### src/rtl/decode_stage.sv
// rtl/decode_stage.sv - RV32I(+M) decode stage with valid/ready output register, load-use bubbling, flush and writeback bypass
//
// Ports:
//   clk, rst                 clock, asynchronous active-high reset
//   in_valid/in_ready        fetch handshake; in_instr, in_pc offered instruction
//   out_valid/out_ready      execute handshake for the registered decode bundle
//   flush                    synchronous kill of held and incoming instruction
//   out_pc, rs*_addr, rd_addr, rs*_data, imm, alu_func, alu_src*_sel,
//   reg_write, mem_read, mem_write, branch, jump, wb_sel, illegal   decode bundle
//   wb_we, wb_rd, wb_data    register file write port
module decode_stage #(
    parameter int XLEN      = 32,
    parameter bit ENABLE_M  = 1'b0,
    parameter bit WB_BYPASS = 1'b1
) (
    input  logic            clk,
    input  logic            rst,
    input  logic            in_valid,
    output logic            in_ready,
    input  logic [31:0]     in_instr,
    input  logic [XLEN-1:0] in_pc,
    output logic            out_valid,
    input  logic            out_ready,
    input  logic            flush,
    output logic [XLEN-1:0] out_pc,
    output logic [4:0]      rs1_addr,
    output logic [4:0]      rs2_addr,
    output logic [4:0]      rd_addr,
    output logic [XLEN-1:0] rs1_data,
    output logic [XLEN-1:0] rs2_data,
    output logic [XLEN-1:0] imm,
    output logic [9:0]      alu_func,
    output logic            alu_src1_sel,
    output logic [1:0]      alu_src2_sel,
    output logic            reg_write,
    output logic            mem_read,
    output logic            mem_write,
    output logic            branch,
    output logic            jump,
    output logic [1:0]      wb_sel,
    output logic            illegal,
    input  logic            wb_we,
    input  logic [4:0]      wb_rd,
    input  logic [XLEN-1:0] wb_data
);
    localparam logic [6:0] OP_LUI    = 7'b0110111;
    localparam logic [6:0] OP_AUIPC  = 7'b0010111;
    localparam logic [6:0] OP_JAL    = 7'b1101111;
    localparam logic [6:0] OP_JALR   = 7'b1100111;
    localparam logic [6:0] OP_BRANCH = 7'b1100011;
    localparam logic [6:0] OP_LOAD   = 7'b0000011;
    localparam logic [6:0] OP_STORE  = 7'b0100011;
    localparam logic [6:0] OP_ALUI   = 7'b0010011;
    localparam logic [6:0] OP_ALUR   = 7'b0110011;

    logic [6:0] opcode, funct7;
    logic [2:0] funct3;
    assign opcode = in_instr[6:0];
    assign funct3 = in_instr[14:12];
    assign funct7 = in_instr[31:25];

    // Signed raw immediates; the XLEN size cast sign-extends them.
    logic signed [11:0] raw_i, raw_s;
    logic signed [12:0] raw_b;
    logic signed [31:0] raw_u;
    logic signed [20:0] raw_j;
    assign raw_i = in_instr[31:20];
    assign raw_s = {in_instr[31:25], in_instr[11:7]};
    assign raw_b = {in_instr[31], in_instr[7], in_instr[30:25], in_instr[11:8], 1'b0};
    assign raw_u = {in_instr[31:12], 12'b0};
    assign raw_j = {in_instr[31], in_instr[19:12], in_instr[20], in_instr[30:21], 1'b0};

    logic [XLEN-1:0] d_imm;
    logic [9:0]      d_func;
    logic [4:0]      d_rs1;
    logic [1:0]      d_src2, d_wb;
    logic            d_src1, d_rw, d_mr, d_mw, d_br, d_j, d_ill, d_uses_rs2;

    always_comb begin
        d_imm      = '0;
        d_func     = '0;
        d_rs1      = in_instr[19:15];
        d_src1     = 1'b0;
        d_src2     = 2'd0;
        d_wb       = 2'd0;
        d_rw       = 1'b0;
        d_mr       = 1'b0;
        d_mw       = 1'b0;
        d_br       = 1'b0;
        d_j        = 1'b0;
        d_ill      = 1'b0;
        d_uses_rs2 = 1'b0;
        case (opcode)
            OP_LUI: begin
                // LUI is computed as 0 + imm, so rs1 is pinned to x0.
                d_rs1 = 5'd0; d_src2 = 2'd1; d_rw = 1'b1; d_imm = XLEN'(raw_u);
            end
            OP_AUIPC: begin
                d_src1 = 1'b1; d_src2 = 2'd1; d_rw = 1'b1; d_imm = XLEN'(raw_u);
            end
            OP_JAL: begin
                d_j = 1'b1; d_src1 = 1'b1; d_src2 = 2'd1; d_rw = 1'b1; d_wb = 2'd2;
                d_imm = XLEN'(raw_j);
            end
            OP_JALR: begin
                if (funct3 == 3'b000) begin
                    d_j = 1'b1; d_src2 = 2'd1; d_rw = 1'b1; d_wb = 2'd2; d_imm = XLEN'(raw_i);
                end else d_ill = 1'b1;
            end
            OP_BRANCH: begin
                if (funct3 != 3'b010 && funct3 != 3'b011) begin
                    d_br = 1'b1; d_func = {7'b0, funct3}; d_imm = XLEN'(raw_b); d_uses_rs2 = 1'b1;
                end else d_ill = 1'b1;
            end
            OP_LOAD: begin
                if (funct3 != 3'b011 && funct3 != 3'b110 && funct3 != 3'b111) begin
                    d_mr = 1'b1; d_src2 = 2'd1; d_rw = 1'b1; d_wb = 2'd1; d_imm = XLEN'(raw_i);
                end else d_ill = 1'b1;
            end
            OP_STORE: begin
                if (funct3 == 3'b000 || funct3 == 3'b001 || funct3 == 3'b010) begin
                    d_mw = 1'b1; d_src2 = 2'd1; d_imm = XLEN'(raw_s); d_uses_rs2 = 1'b1;
                end else d_ill = 1'b1;
            end
            OP_ALUI: begin
                // Shifts carry their funct7 (SRAI vs SRLI) into alu_func.
                if (funct3 == 3'b001 || funct3 == 3'b101) begin
                    if (funct7 == 7'b0000000 || (funct3 == 3'b101 && funct7 == 7'b0100000)) begin
                        d_src2 = 2'd1; d_rw = 1'b1; d_func = {funct7, funct3}; d_imm = XLEN'(raw_i);
                    end else d_ill = 1'b1;
                end else begin
                    d_src2 = 2'd1; d_rw = 1'b1; d_func = {7'b0, funct3}; d_imm = XLEN'(raw_i);
                end
            end
            OP_ALUR: begin
                if (funct7 == 7'b0000000 ||
                    (funct7 == 7'b0100000 && (funct3 == 3'b000 || funct3 == 3'b101)) ||
                    (funct7 == 7'b0000001 && ENABLE_M)) begin
                    d_rw = 1'b1; d_func = {funct7, funct3}; d_uses_rs2 = 1'b1;
                end else d_ill = 1'b1;
            end
            default: d_ill = 1'b1;
        endcase
    end

    // Register file: x0 is never written and always reads zero.
    logic [XLEN-1:0] regs [32];
    always_ff @(posedge clk) begin
        if (wb_we && wb_rd != 5'd0)
            regs[wb_rd] <= wb_data;
    end

    logic [4:0]      d_rs2;
    logic [XLEN-1:0] rd1, rd2;
    assign d_rs2 = in_instr[24:20];

    always_comb begin
        rd1 = (d_rs1 == 5'd0) ? '0 : regs[d_rs1];
        rd2 = (d_rs2 == 5'd0) ? '0 : regs[d_rs2];
        if (WB_BYPASS && wb_we) begin
            if (d_rs1 != 5'd0 && wb_rd == d_rs1) rd1 = wb_data;
            if (d_rs2 != 5'd0 && wb_rd == d_rs2) rd2 = wb_data;
        end
    end

    logic hazard, accept;
    assign hazard = out_valid && mem_read && rd_addr != 5'd0 &&
                    (d_rs1 == rd_addr || (d_uses_rs2 && d_rs2 == rd_addr));
    assign in_ready = !hazard && !flush && (!out_valid || out_ready);
    assign accept   = in_valid && in_ready;

    always_ff @(posedge clk or posedge rst) begin
        if (rst) begin
            out_valid    <= 1'b0;
            out_pc       <= '0;
            rs1_addr     <= '0;
            rs2_addr     <= '0;
            rd_addr      <= '0;
            rs1_data     <= '0;
            rs2_data     <= '0;
            imm          <= '0;
            alu_func     <= '0;
            alu_src1_sel <= 1'b0;
            alu_src2_sel <= '0;
            reg_write    <= 1'b0;
            mem_read     <= 1'b0;
            mem_write    <= 1'b0;
            branch       <= 1'b0;
            jump         <= 1'b0;
            wb_sel       <= '0;
            illegal      <= 1'b0;
        end else if (flush) begin
            out_valid <= 1'b0;
        end else if (accept) begin
            out_valid    <= 1'b1;
            out_pc       <= in_pc;
            rs1_addr     <= d_rs1;
            rs2_addr     <= d_rs2;
            rd_addr      <= in_instr[11:7];
            rs1_data     <= rd1;
            rs2_data     <= rd2;
            imm          <= d_imm;
            alu_func     <= d_func;
            alu_src1_sel <= d_src1;
            alu_src2_sel <= d_src2;
            reg_write    <= d_rw;
            mem_read     <= d_mr;
            mem_write    <= d_mw;
            branch       <= d_br;
            jump         <= d_j;
            wb_sel       <= d_wb;
            illegal      <= d_ill;
        end else if (out_ready) begin
            out_valid <= 1'b0;
        end else if (out_valid && WB_BYPASS && wb_we && wb_rd != 5'd0) begin
            // A held bundle picks up writebacks that land while execute stalls.
            if (wb_rd == rs1_addr) rs1_data <= wb_data;
            if (wb_rd == rs2_addr) rs2_data <= wb_data;
        end
    end
endmodule

### config.mk
export PLATFORM = ihp-sg13g2
export DESIGN_NAME = decode_stage
export DESIGN_NICKNAME = d
export VERILOG_FILES = /design/src/rtl/decode_stage.sv
export SDC_FILE = /design/constraint.sdc
export NUM_CORES = 2
export LEC_CHECK = 0
export BUFFER_PORTS_ARGS = -buffer_cell sg13g2_buf_2
export CAP_MARGIN = 20
export CORE_ASPECT_RATIO = 2
export CORE_UTILIZATION = 40
export DETAILED_ROUTE_END_ITERATION = 10
export SYNTH_ARGS = -nofsm -noshare
export SYNTH_HDL_FRONTEND = slang
export SYNTH_SLANG_ARGS = --single-unit
export TNS_END_PERCENT = 30
### constraint.sdc
create_clock -name clk -period 3.8 [get_ports clk]
set_input_delay 0.38 -clock clk [delete_from_list [all_inputs] [get_ports clk]]
set_output_delay 0.38 -clock clk [all_outputs]
set_load 0.03 [all_outputs]
### ihp-sg13g2_excerpts/config.mk
# Excerpt of ihp-sg13g2/config.mk
# The design's config.mk overrides what is set with ?=.
export DONT_USE_CELLS += \
sg13g2_lgcp_1 \
sg13g2_sighold \
sg13g2_slgcp_1 \
sg13g2_dfrbp_2
export CORE_MARGIN ?= 17.5
export PLACE_DENSITY ?= 0.65
export MIN_ROUTING_LAYER    ?= Metal2
export MAX_ROUTING_LAYER    ?= Metal5
### ihp-sg13g2_excerpts/tech.lef
# Excerpt of ihp-sg13g2/lef/sg13g2_tech.lef
LAYER Metal1
  TYPE ROUTING ;
  DIRECTION HORIZONTAL ;
  PITCH 0.42 ;
  WIDTH 0.16 ;
END Metal1
LAYER Metal2
  TYPE ROUTING ;
  DIRECTION VERTICAL ;
  PITCH 0.48 ;
  WIDTH 0.20 ;
END Metal2
LAYER Metal3
  TYPE ROUTING ;
  DIRECTION HORIZONTAL ;
  PITCH 0.42 ;
  WIDTH 0.20 ;
END Metal3
LAYER Metal4
  TYPE ROUTING ;
  DIRECTION VERTICAL ;
  PITCH 0.48 ;
  WIDTH 0.20 ;
END Metal4
LAYER Metal5
  TYPE ROUTING ;
  DIRECTION HORIZONTAL ;
  PITCH 0.42 ;
  WIDTH 0.20 ;
END Metal5
# Excerpt of ihp-sg13g2/lef/sg13g2_stdcell.lef
SITE CoreSite
  CLASS CORE ;
  SIZE 0.48 BY 3.78 ;
END CoreSite
### ihp-sg13g2_excerpts/setRC.tcl
# Excerpt of ihp-sg13g2/setRC.tcl
# Resistance in kohm and capacitance in pF, per um of wire. Final timing uses extracted values instead.
set_layer_rc -layer Metal2 -resistance 2.53519E-03 -capacitance 1.69121E-04
set_layer_rc -layer Metal3 -resistance 1.54329E-03 -capacitance 1.82832E-04
set_layer_rc -layer Metal4 -resistance 6.31424E-04 -capacitance 1.66454E-04
set_layer_rc -layer Metal5 -resistance 6.84051E-04 -capacitance 8.57431E-05
set_wire_rc -signal -resistance 2.07259E-03 -capacitance 1.73072E-04
set_wire_rc -clock -resistance 2.48603E-03 -capacitance 1.44812E-04
### ihp-sg13g2_excerpts/cells.lib
/* Parts of the Liberty data used for synthesis and timing (excerpt, values as in the source). It
   holds, for a selection of cell families, the type with the most total area after synthesis. Some
   cells of the worst setup path after synthesis are included. Some of that path's arcs have their
   delay table, with only the index points near the path's slews and loads. Where several tables fit
   an arc's edges, the slowest sets its delay; tables that set no delay on this path are left out.
   Everything else is left out. */
/* ihp-sg13g2/lib/sg13g2_stdcell_typ_1p20V_25C.lib */
library (sg13g2_stdcell_typ_1p20V_25C) {
  delay_model : table_lookup;
  capacitive_load_unit (1,pf);
  leakage_power_unit : "1pW";
  time_unit : "1ns";
  voltage_unit : "1V";
  input_threshold_pct_fall : 50;
  input_threshold_pct_rise : 50;
  nom_temperature : 25;
  nom_voltage : 1.2;
  output_threshold_pct_fall : 50;
  output_threshold_pct_rise : 50;
  slew_lower_threshold_pct_fall : 20;
  slew_lower_threshold_pct_rise : 20;
  slew_upper_threshold_pct_fall : 80;
  slew_upper_threshold_pct_rise : 80;
  operating_conditions (sg13g2_stdcell_typ_1p20V_25C) {
    process : 1;
    temperature : 25;
    voltage : 1.2;
  }
  lu_table_template (TIMING_DELAY_7x7ds1) {
    variable_1 : input_net_transition;
    variable_2 : total_output_net_capacitance;
  }
  cell (sg13g2_a21oi_1) {
    area : 9.072;
    cell_leakage_power : 114.477;
    pin (Y) {
      direction : "output";
      function : "!((A1*A2)+B1)";
      max_capacitance : 0.3;
    }
    pin (A1) {
      direction : "input";
      capacitance : 0.00301392;
    }
    pin (A2) {
      direction : "input";
      capacitance : 0.00304949;
    }
    pin (B1) {
      direction : "input";
      capacitance : 0.00287829;
    }
  }
  cell (sg13g2_a221oi_1) {
    area : 14.5152;
    pin (Y) {
      direction : "output";
      function : "!((A1*A2)+(B1*B2)+C1)";
      max_capacitance : 0.3;
      timing () {
        related_pin : "B1";
        timing_sense : negative_unate;
        timing_type : combinational;
        when : "(A1 * !A2 * B2 * !C1)";
        cell_rise (TIMING_DELAY_7x7ds1) {
          index_1 ("0.0186, 0.0966");
          index_2 ("0.001, 0.0234");
          values ( \
            "0.0954356, 0.296232", \
            "0.122105, 0.32595" \
          );
        }
      }
    }
    pin (A1) {
      direction : "input";
      capacitance : 0.00296655;
    }
    pin (A2) {
      direction : "input";
      capacitance : 0.00300247;
    }
    pin (B1) {
      direction : "input";
      capacitance : 0.00292453;
    }
    pin (B2) {
      direction : "input";
      capacitance : 0.00302059;
    }
    pin (C1) {
      direction : "input";
      capacitance : 0.0028559;
    }
  }
  cell (sg13g2_and4_1) {
    area : 14.5152;
    pin (X) {
      direction : "output";
      function : "(A*B*C*D)";
      max_capacitance : 0.3;
      timing () {
        related_pin : "D";
        timing_sense : positive_unate;
        timing_type : combinational;
        cell_rise (TIMING_DELAY_7x7ds1) {
          index_1 ("0.0966, 0.174");
          index_2 ("0.001, 0.0234");
          values ( \
            "0.167619, 0.250848", \
            "0.188147, 0.272422" \
          );
        }
      }
    }
    pin (A) {
      direction : "input";
      capacitance : 0.00236977;
    }
    pin (B) {
      direction : "input";
      capacitance : 0.00249579;
    }
    pin (C) {
      direction : "input";
      capacitance : 0.00249119;
    }
    pin (D) {
      direction : "input";
      capacitance : 0.00249915;
    }
  }
  cell (sg13g2_buf_4) {
    area : 14.5152;
    pin (X) {
      direction : "output";
      function : "A";
      max_capacitance : 1.2;
      timing () {
        related_pin : "A";
        timing_sense : positive_unate;
        timing_type : combinational;
        cell_rise (TIMING_DELAY_7x7ds1) {
          index_1 ("0.0186, 0.0966");
          index_2 ("0.001, 0.0936");
          values ( \
            "0.0708627, 0.146472", \
            "0.112562, 0.189354" \
          );
        }
      }
    }
    pin (A) {
      direction : "input";
      capacitance : 0.00370215;
    }
  }
  cell (sg13g2_dfrbpq_1) {
    area : 48.9888;
    cell_leakage_power : 510.516;
    pin (Q) {
      direction : "output";
      function : "IQ";
      max_capacitance : 0.3;
    }
    pin (CLK) {
      direction : "input";
      capacitance : 0.00276968;
    }
    pin (D) {
      direction : "input";
      capacitance : 0.00141962;
    }
    pin (RESET_B) {
      direction : "input";
      capacitance : 0.00508666;
    }
    ff (IQ,IQN) {
      clear : "RESET_B'";
      clocked_on : "CLK";
      next_state : "D";
    }
  }
  cell (sg13g2_mux2_1) {
    area : 18.144;
    cell_leakage_power : 246.339;
    pin (X) {
      direction : "output";
      function : "(!S*A0)+(S*A1)";
      max_capacitance : 0.3;
    }
    pin (A0) {
      direction : "input";
      capacitance : 0.00278055;
    }
    pin (A1) {
      direction : "input";
      capacitance : 0.00288461;
    }
    pin (S) {
      direction : "input";
      capacitance : 0.00505031;
    }
  }
  cell (sg13g2_nor2_2) {
    area : 10.8864;
    pin (Y) {
      direction : "output";
      function : "!(A+B)";
      max_capacitance : 0.3;
      timing () {
        related_pin : "A";
        timing_sense : negative_unate;
        timing_type : combinational;
        cell_rise (TIMING_DELAY_7x7ds1) {
          index_1 ("0.0186, 0.0966");
          index_2 ("0.001, 0.0234");
          values ( \
            "0.0393946, 0.106203", \
            "0.0627281, 0.136898" \
          );
        }
      }
    }
    pin (A) {
      direction : "input";
      capacitance : 0.00580332;
    }
    pin (B) {
      direction : "input";
      capacitance : 0.00560432;
    }
  }
  cell (sg13g2_o21ai_1) {
    area : 9.072;
    cell_leakage_power : 126.64;
    pin (Y) {
      direction : "output";
      function : "!((A1+A2)*B1)";
      max_capacitance : 0.3;
    }
    pin (A1) {
      direction : "input";
      capacitance : 0.00337155;
    }
    pin (A2) {
      direction : "input";
      capacitance : 0.0033406;
    }
    pin (B1) {
      direction : "input";
      capacitance : 0.00320963;
    }
  }
  cell (sg13g2_or3_1) {
    area : 12.7008;
    pin (X) {
      direction : "output";
      function : "(A+B+C)";
      max_capacitance : 0.3;
      timing () {
        related_pin : "A";
        timing_sense : positive_unate;
        timing_type : combinational;
        cell_fall (TIMING_DELAY_7x7ds1) {
          index_1 ("0.0186, 0.0966");
          index_2 ("0.001, 0.0234");
          values ( \
            "0.132965, 0.207909", \
            "0.159973, 0.235072" \
          );
        }
      }
    }
    pin (A) {
      direction : "input";
      capacitance : 0.00259423;
    }
    pin (B) {
      direction : "input";
      capacitance : 0.00252763;
    }
    pin (C) {
      direction : "input";
      capacitance : 0.00240308;
    }
  }
}
# [Use of the excerpt's cells after synthesis]
[synth_cell_usage] cell_type="dfrbpq_1" count=1148 total_area_um2=56239.1
[synth_cell_usage] cell_type="mux2_1" count=1191 total_area_um2=21609.5
[synth_cell_usage] cell_type="o21ai_1" count=452 total_area_um2=4100.5
[synth_cell_usage] cell_type="a21oi_1" count=271 total_area_um2=2458.5
[synth_cell_usage] cell_type="a221oi_1" count=130 total_area_um2=1887.0
[synth_cell_usage] cell_type="buf_4" count=79 total_area_um2=1146.7
[synth_cell_usage] cell_type="or3_1" count=5 total_area_um2=63.5
[synth_cell_usage] cell_type="nor2_2" count=4 total_area_um2=43.5
[synth_cell_usage] cell_type="and4_1" count=2 total_area_um2=29.0
[synth_cell_usage] cell_type="other types (31)" count=2093 total_area_um2=27583.4
[synth_cell_usage] cell_type="all cells" count=5375 total_area_um2=115160.8

# [Cell delays on the worst setup path before layout]
# OpenSTA, ideal clock, no wires.
[synth_path_start] path_type="input to register" input_arrival_ns=0.3800
[synth_arcs] cell_type="nand3b_1" arc="A_N -> Y" edge_in_out="fall -> fall" input_slew_ns=0.0000 load_cap_pF=0.0036 cell_delay_ns=0.0843
[synth_arcs] cell_type="buf_4" arc="A -> X" edge_in_out="fall -> fall" input_slew_ns=0.0569 load_cap_pF=0.0364 cell_delay_ns=0.1055
[synth_arcs] cell_type="or3_1" arc="A -> X" edge_in_out="fall -> fall" input_slew_ns=0.0431 load_cap_pF=0.0084 cell_delay_ns=0.1663
[synth_arcs] cell_type="buf_8" arc="A -> X" edge_in_out="fall -> fall" input_slew_ns=0.0507 load_cap_pF=0.0311 cell_delay_ns=0.0890
[synth_arcs] cell_type="a221oi_1" arc="B1 -> Y" edge_in_out="fall -> rise" input_slew_ns=0.0282 load_cap_pF=0.0026 cell_delay_ns=0.1126
[synth_arcs] cell_type="and4_1" arc="D -> X" edge_in_out="rise -> rise" input_slew_ns=0.1024 load_cap_pF=0.0039 cell_delay_ns=0.1798
[synth_arcs] cell_type="buf_4" arc="A -> X" edge_in_out="rise -> rise" input_slew_ns=0.0424 load_cap_pF=0.0112 cell_delay_ns=0.0920
[synth_arcs] cell_type="nor3_2" arc="C -> Y" edge_in_out="rise -> fall" input_slew_ns=0.0298 load_cap_pF=0.0084 cell_delay_ns=0.0342
[synth_arcs] cell_type="buf_8" arc="A -> X" edge_in_out="fall -> fall" input_slew_ns=0.0410 load_cap_pF=0.0328 cell_delay_ns=0.0850
[synth_arcs] cell_type="buf_16" arc="A -> X" edge_in_out="fall -> fall" input_slew_ns=0.0285 load_cap_pF=0.0338 cell_delay_ns=0.0737
[synth_arcs] cell_type="nor2_2" arc="A -> Y" edge_in_out="fall -> rise" input_slew_ns=0.0226 load_cap_pF=0.0087 cell_delay_ns=0.0637
[synth_arcs] cell_type="buf_8" arc="A -> X" edge_in_out="rise -> rise" input_slew_ns=0.0588 load_cap_pF=0.0608 cell_delay_ns=0.0990
[synth_arcs] cell_type="buf_8" arc="A -> X" edge_in_out="rise -> rise" input_slew_ns=0.0448 load_cap_pF=0.0359 cell_delay_ns=0.0823
[synth_arcs] cell_type="mux2_1" arc="S -> X" edge_in_out="rise -> fall" input_slew_ns=0.0323 load_cap_pF=0.0014 cell_delay_ns=0.1457
[synth_capture] t_arrival_ns=1.7931 required_ns=3.6776 setup_slack_ns=1.8845

==> results.md <==
- Status: finished clean
- IO buf count: 265
- All-layer global routing usage: 0.137
- R2R depth: 9
- Top_reg_cell synth: dfrbpq_1
- Reg2reg setup slack: 1.24 ns
- Ratio of cells with drive above 1 in the final layout: 0.0859
- Mapped Avg Cell Area: between 20 and 25 sq um
- # setup viols final: 0
- FF+latch count, synth: approximately 1100
- Post-synthesis simple-gate area fraction: 0.0629
- CTS Hold Bufs: 0
- Clock Sinks: approximately 1100
- TAP cells: 0
- Compound-cell area share of the yosys netlist: 0.0934
- Combinational family with the most area after synthesis: multiplexers
- Setup crit start: in_instr[18]
- CP endpoint kind: register
- Max Fclk: 362 MHz
- Via count: roughly 53000
- Critical Path AT: between 3 and 4 ns
- Maximum vdd drop: a little over 5 mV
- Required @ worst endpoint: between 4 and 5 ns
- Initial drt markers: roughly 6100
- Post-CTS sizing: 0
- Final wirelength: around 360000 microns
- Min Hold Slack: between 0.15 and 0.2 ns
- Layout fillers: 16000
- Synth-to-Final Area Change: 16.5%
- Drt pass-1 iters: 5
- Top Ports: around 270
- Yosys cell types: 40
- ANT nets after route: 0
- Fin crit period: roughly 2.8 ns
- Pins over their fanout limit: 0
- Clock insertion delay at the later pin of the skew report: 0.41 ns
- Die ar.: 329000 sq um
- Synth top area share: 0.488
- Final Slew Violations: 0
- Initial antenna violation count: 9
- Global-route wire length before repair: between 400000 and 500000 microns
- RSZ-0062 raised after global routing: false
- Crit start category: primary input
- Vias per inst: between 7 and 8
- FF-to-FF End: rs1_data[30]
- WL/cell: between 50 and 60 microns
- Row count: 200
- TritonCTS Buffers: between 150 and 200
- Sequential share of the synthesized area: 0.488
- Total chip power: 37200 uW
- Antenna Cells: 0
- CTS tree: built
- Static Leak: ~10 uW
- Setup_tns: 0 ns
- Crit Reg-Reg Startpoint: rd_addr[1]
- Floorplan core area: 286000 sq um
- Fin crit share: 0.728
- Power Density: around 280 nW/um^2
- Final nets: slightly above 7000
- Clock skew: 0.0124 ns
- Synthesized cell area: approximately 120000 sq um
- Mux share of post-synthesis cell area: 0.287
- Htree depth: 5
- Top post-synthesis cells by area: dfrbpq_1 (49%), mux2_1 (19%), mux4_1 (9.9%)
- GRT overflow: 0
- Cells after Synth: 5375
- Yosys warns: 2
- Worst Max-Slew Pin Slew: 1.38 ns
- Synthesized-area fraction occupied by xor and xnor cells: 0.00290
- Clock Pin Slew Worst Setup and Hold Paths: about 0.030 ns
- Slew headroom: 0.449
- Crit path capture: rs1_data[21]
- Final hold vios: 0
- WS Path Type: in -> reg
- Die X: between 400 and 500 microns
- Postcts setup bufs: 0
- Placer congestion estimate: about 0.56
- Clk root buf: buf_16
- Crit-path max FO: 8
- Area leader, netlist: dfrbpq_1
- Number of global-route vias before repair: between 40000 and 50000
- Die height: ~800 microns
- Largest net degree at the start of global routing: 9
- Dpl hpwl: 284000 microns
- Max Root-Sink Buffers: 4
- Initial Util: 0.402
- Max-cap viol count: 0
- Hold Crit Class: in -> reg
- Post-route DRC: 0
==> Yosys cell counts (all sizes together), types with 14 or more instances <==
library cell,instances
mux2,1191
dfrbpq,1148
buf,656
o21ai,452
mux4,299
a21oi,274
nand2,219
a22oi,169
inv,158
nor2,142
a221oi,130
nand2b,110
nand3,99
and2,74
nor3,51
or2,42
a21o,34
nor4,30
nor2b,26
xnor2,14
==> state kept, by name, indices dropped and copies added, names as in the netlist, 4 cells and up <==
name and cells:
regs 992, imm 32, out_pc 32, rs1_data 32, rs2_data 32, rd_addr 5, rs1_addr 5, rs2_addr 5
alu_func 4
==> worst min path at each step <==
stage / startpoint / to / slack, ns / cells past startpoint
after floorplan: regs[3][30] / regs[3][30] / 0.27 / 2
final: in_pc[25] / out_pc[25] / 0.17 / 2
after detailed placement: imm[30] / imm[30] / 0.28 / 2
after global routing: in_pc[3] / out_pc[3] / 0.01 / 2
after CTS: in_pc[3] / out_pc[3] / 0.03 / 2
after global placement: imm[2] / imm[2] / 0.27 / 2
==> cells in the final DEF, fill, tap and decap left out, types with 74 or more instances in the layout <==
master       n
nand3_1     99
a221oi_1   130
mux4_1     299
inv_1      156
nor2_1     138
nand2b_1   110
dfrbpq_1  1148
mux2_1    1191
and2_1      74
tiehi      992
buf_2      361
buf_16     201
a21oi_1    271
nand2_1    218
buf_1      774
a22oi_1    169
o21ai_1    452
==> critical path, stage by stage <==
cell	delay, ns
buf_2	0.08
buf_1	0.25
nor2_1	0.54
nand2_1	0.72
buf_1	0.31
a221oi_1	0.19
nor4_1	0.09
nor4_1	0.18
a22oi_1	0.14
o21ai_1	0.13
==> metal layers <==
| metal | share of wire | routed length, microns | vias up | track usage |
|---|---|---|---|---|
| Metal4 | 0.14 | 52100 | 79 | 0.0424 |
| Metal3 | 0.37 | 132000 | 3848 | 0.176 |
| Metal2 | 0.49 | 177000 | 26100 | 0.349 |
| Metal1 | - | - | 23300 | - |
| Metal5 | 0.0016 | 576 | - | 0.0000932 |
==> where the power goes <==
| part | internal [uW] | total (uW) | switching, uW |
|---|---|---|---|
| sequential | 19300 | 20600 | 1330 |
| clock | 7700 | 11700 | 4040 |
| combinational | 2530 | 4870 | 2330 |
==> metrics by stage <==
| stage | instances | utilization | setup WS (ns) | instance area, sq um |
|---|---|---|---|---|
| after CTS | 7079 | 0.468 | 1.18 | 134000 |
| after detailed placement | 6877 | 0.437 | 0.660 | 125000 |
| after floorplan | 6372 | - | 0.556 | 122000 |
| after global routing | 7079 | 0.468 | 1.06 | 134000 |
| final | 7079 | 0.468 | 1.03 | 134000 |
| after global placement | 6877 | 0.437 | 0.653 | 125000 |
==> cell families after synthesis <==
kind of cell / after synthesis
mux: 1490
flops: 1148
compound gates: 1059
simple gates: 839
buf+inv: 814
xor+xnor: 23
other cells: 2
==> layout make-up <==
cell class	instances	area, sq um	share of cell area
Clock buffer	201	9120	0.0680
Clock inverter	1	10.9	0.0000812
Inverter	158	864	0.00644
Multi-Input combinational cell	3411	51300	0.383
Sequential cell	1148	56200	0.419
Tie cell	999	7250	0.0541
Timing Repair Buffer	1161	9300	0.0693
Note: power is estimated with default switching activity, not from simulation.
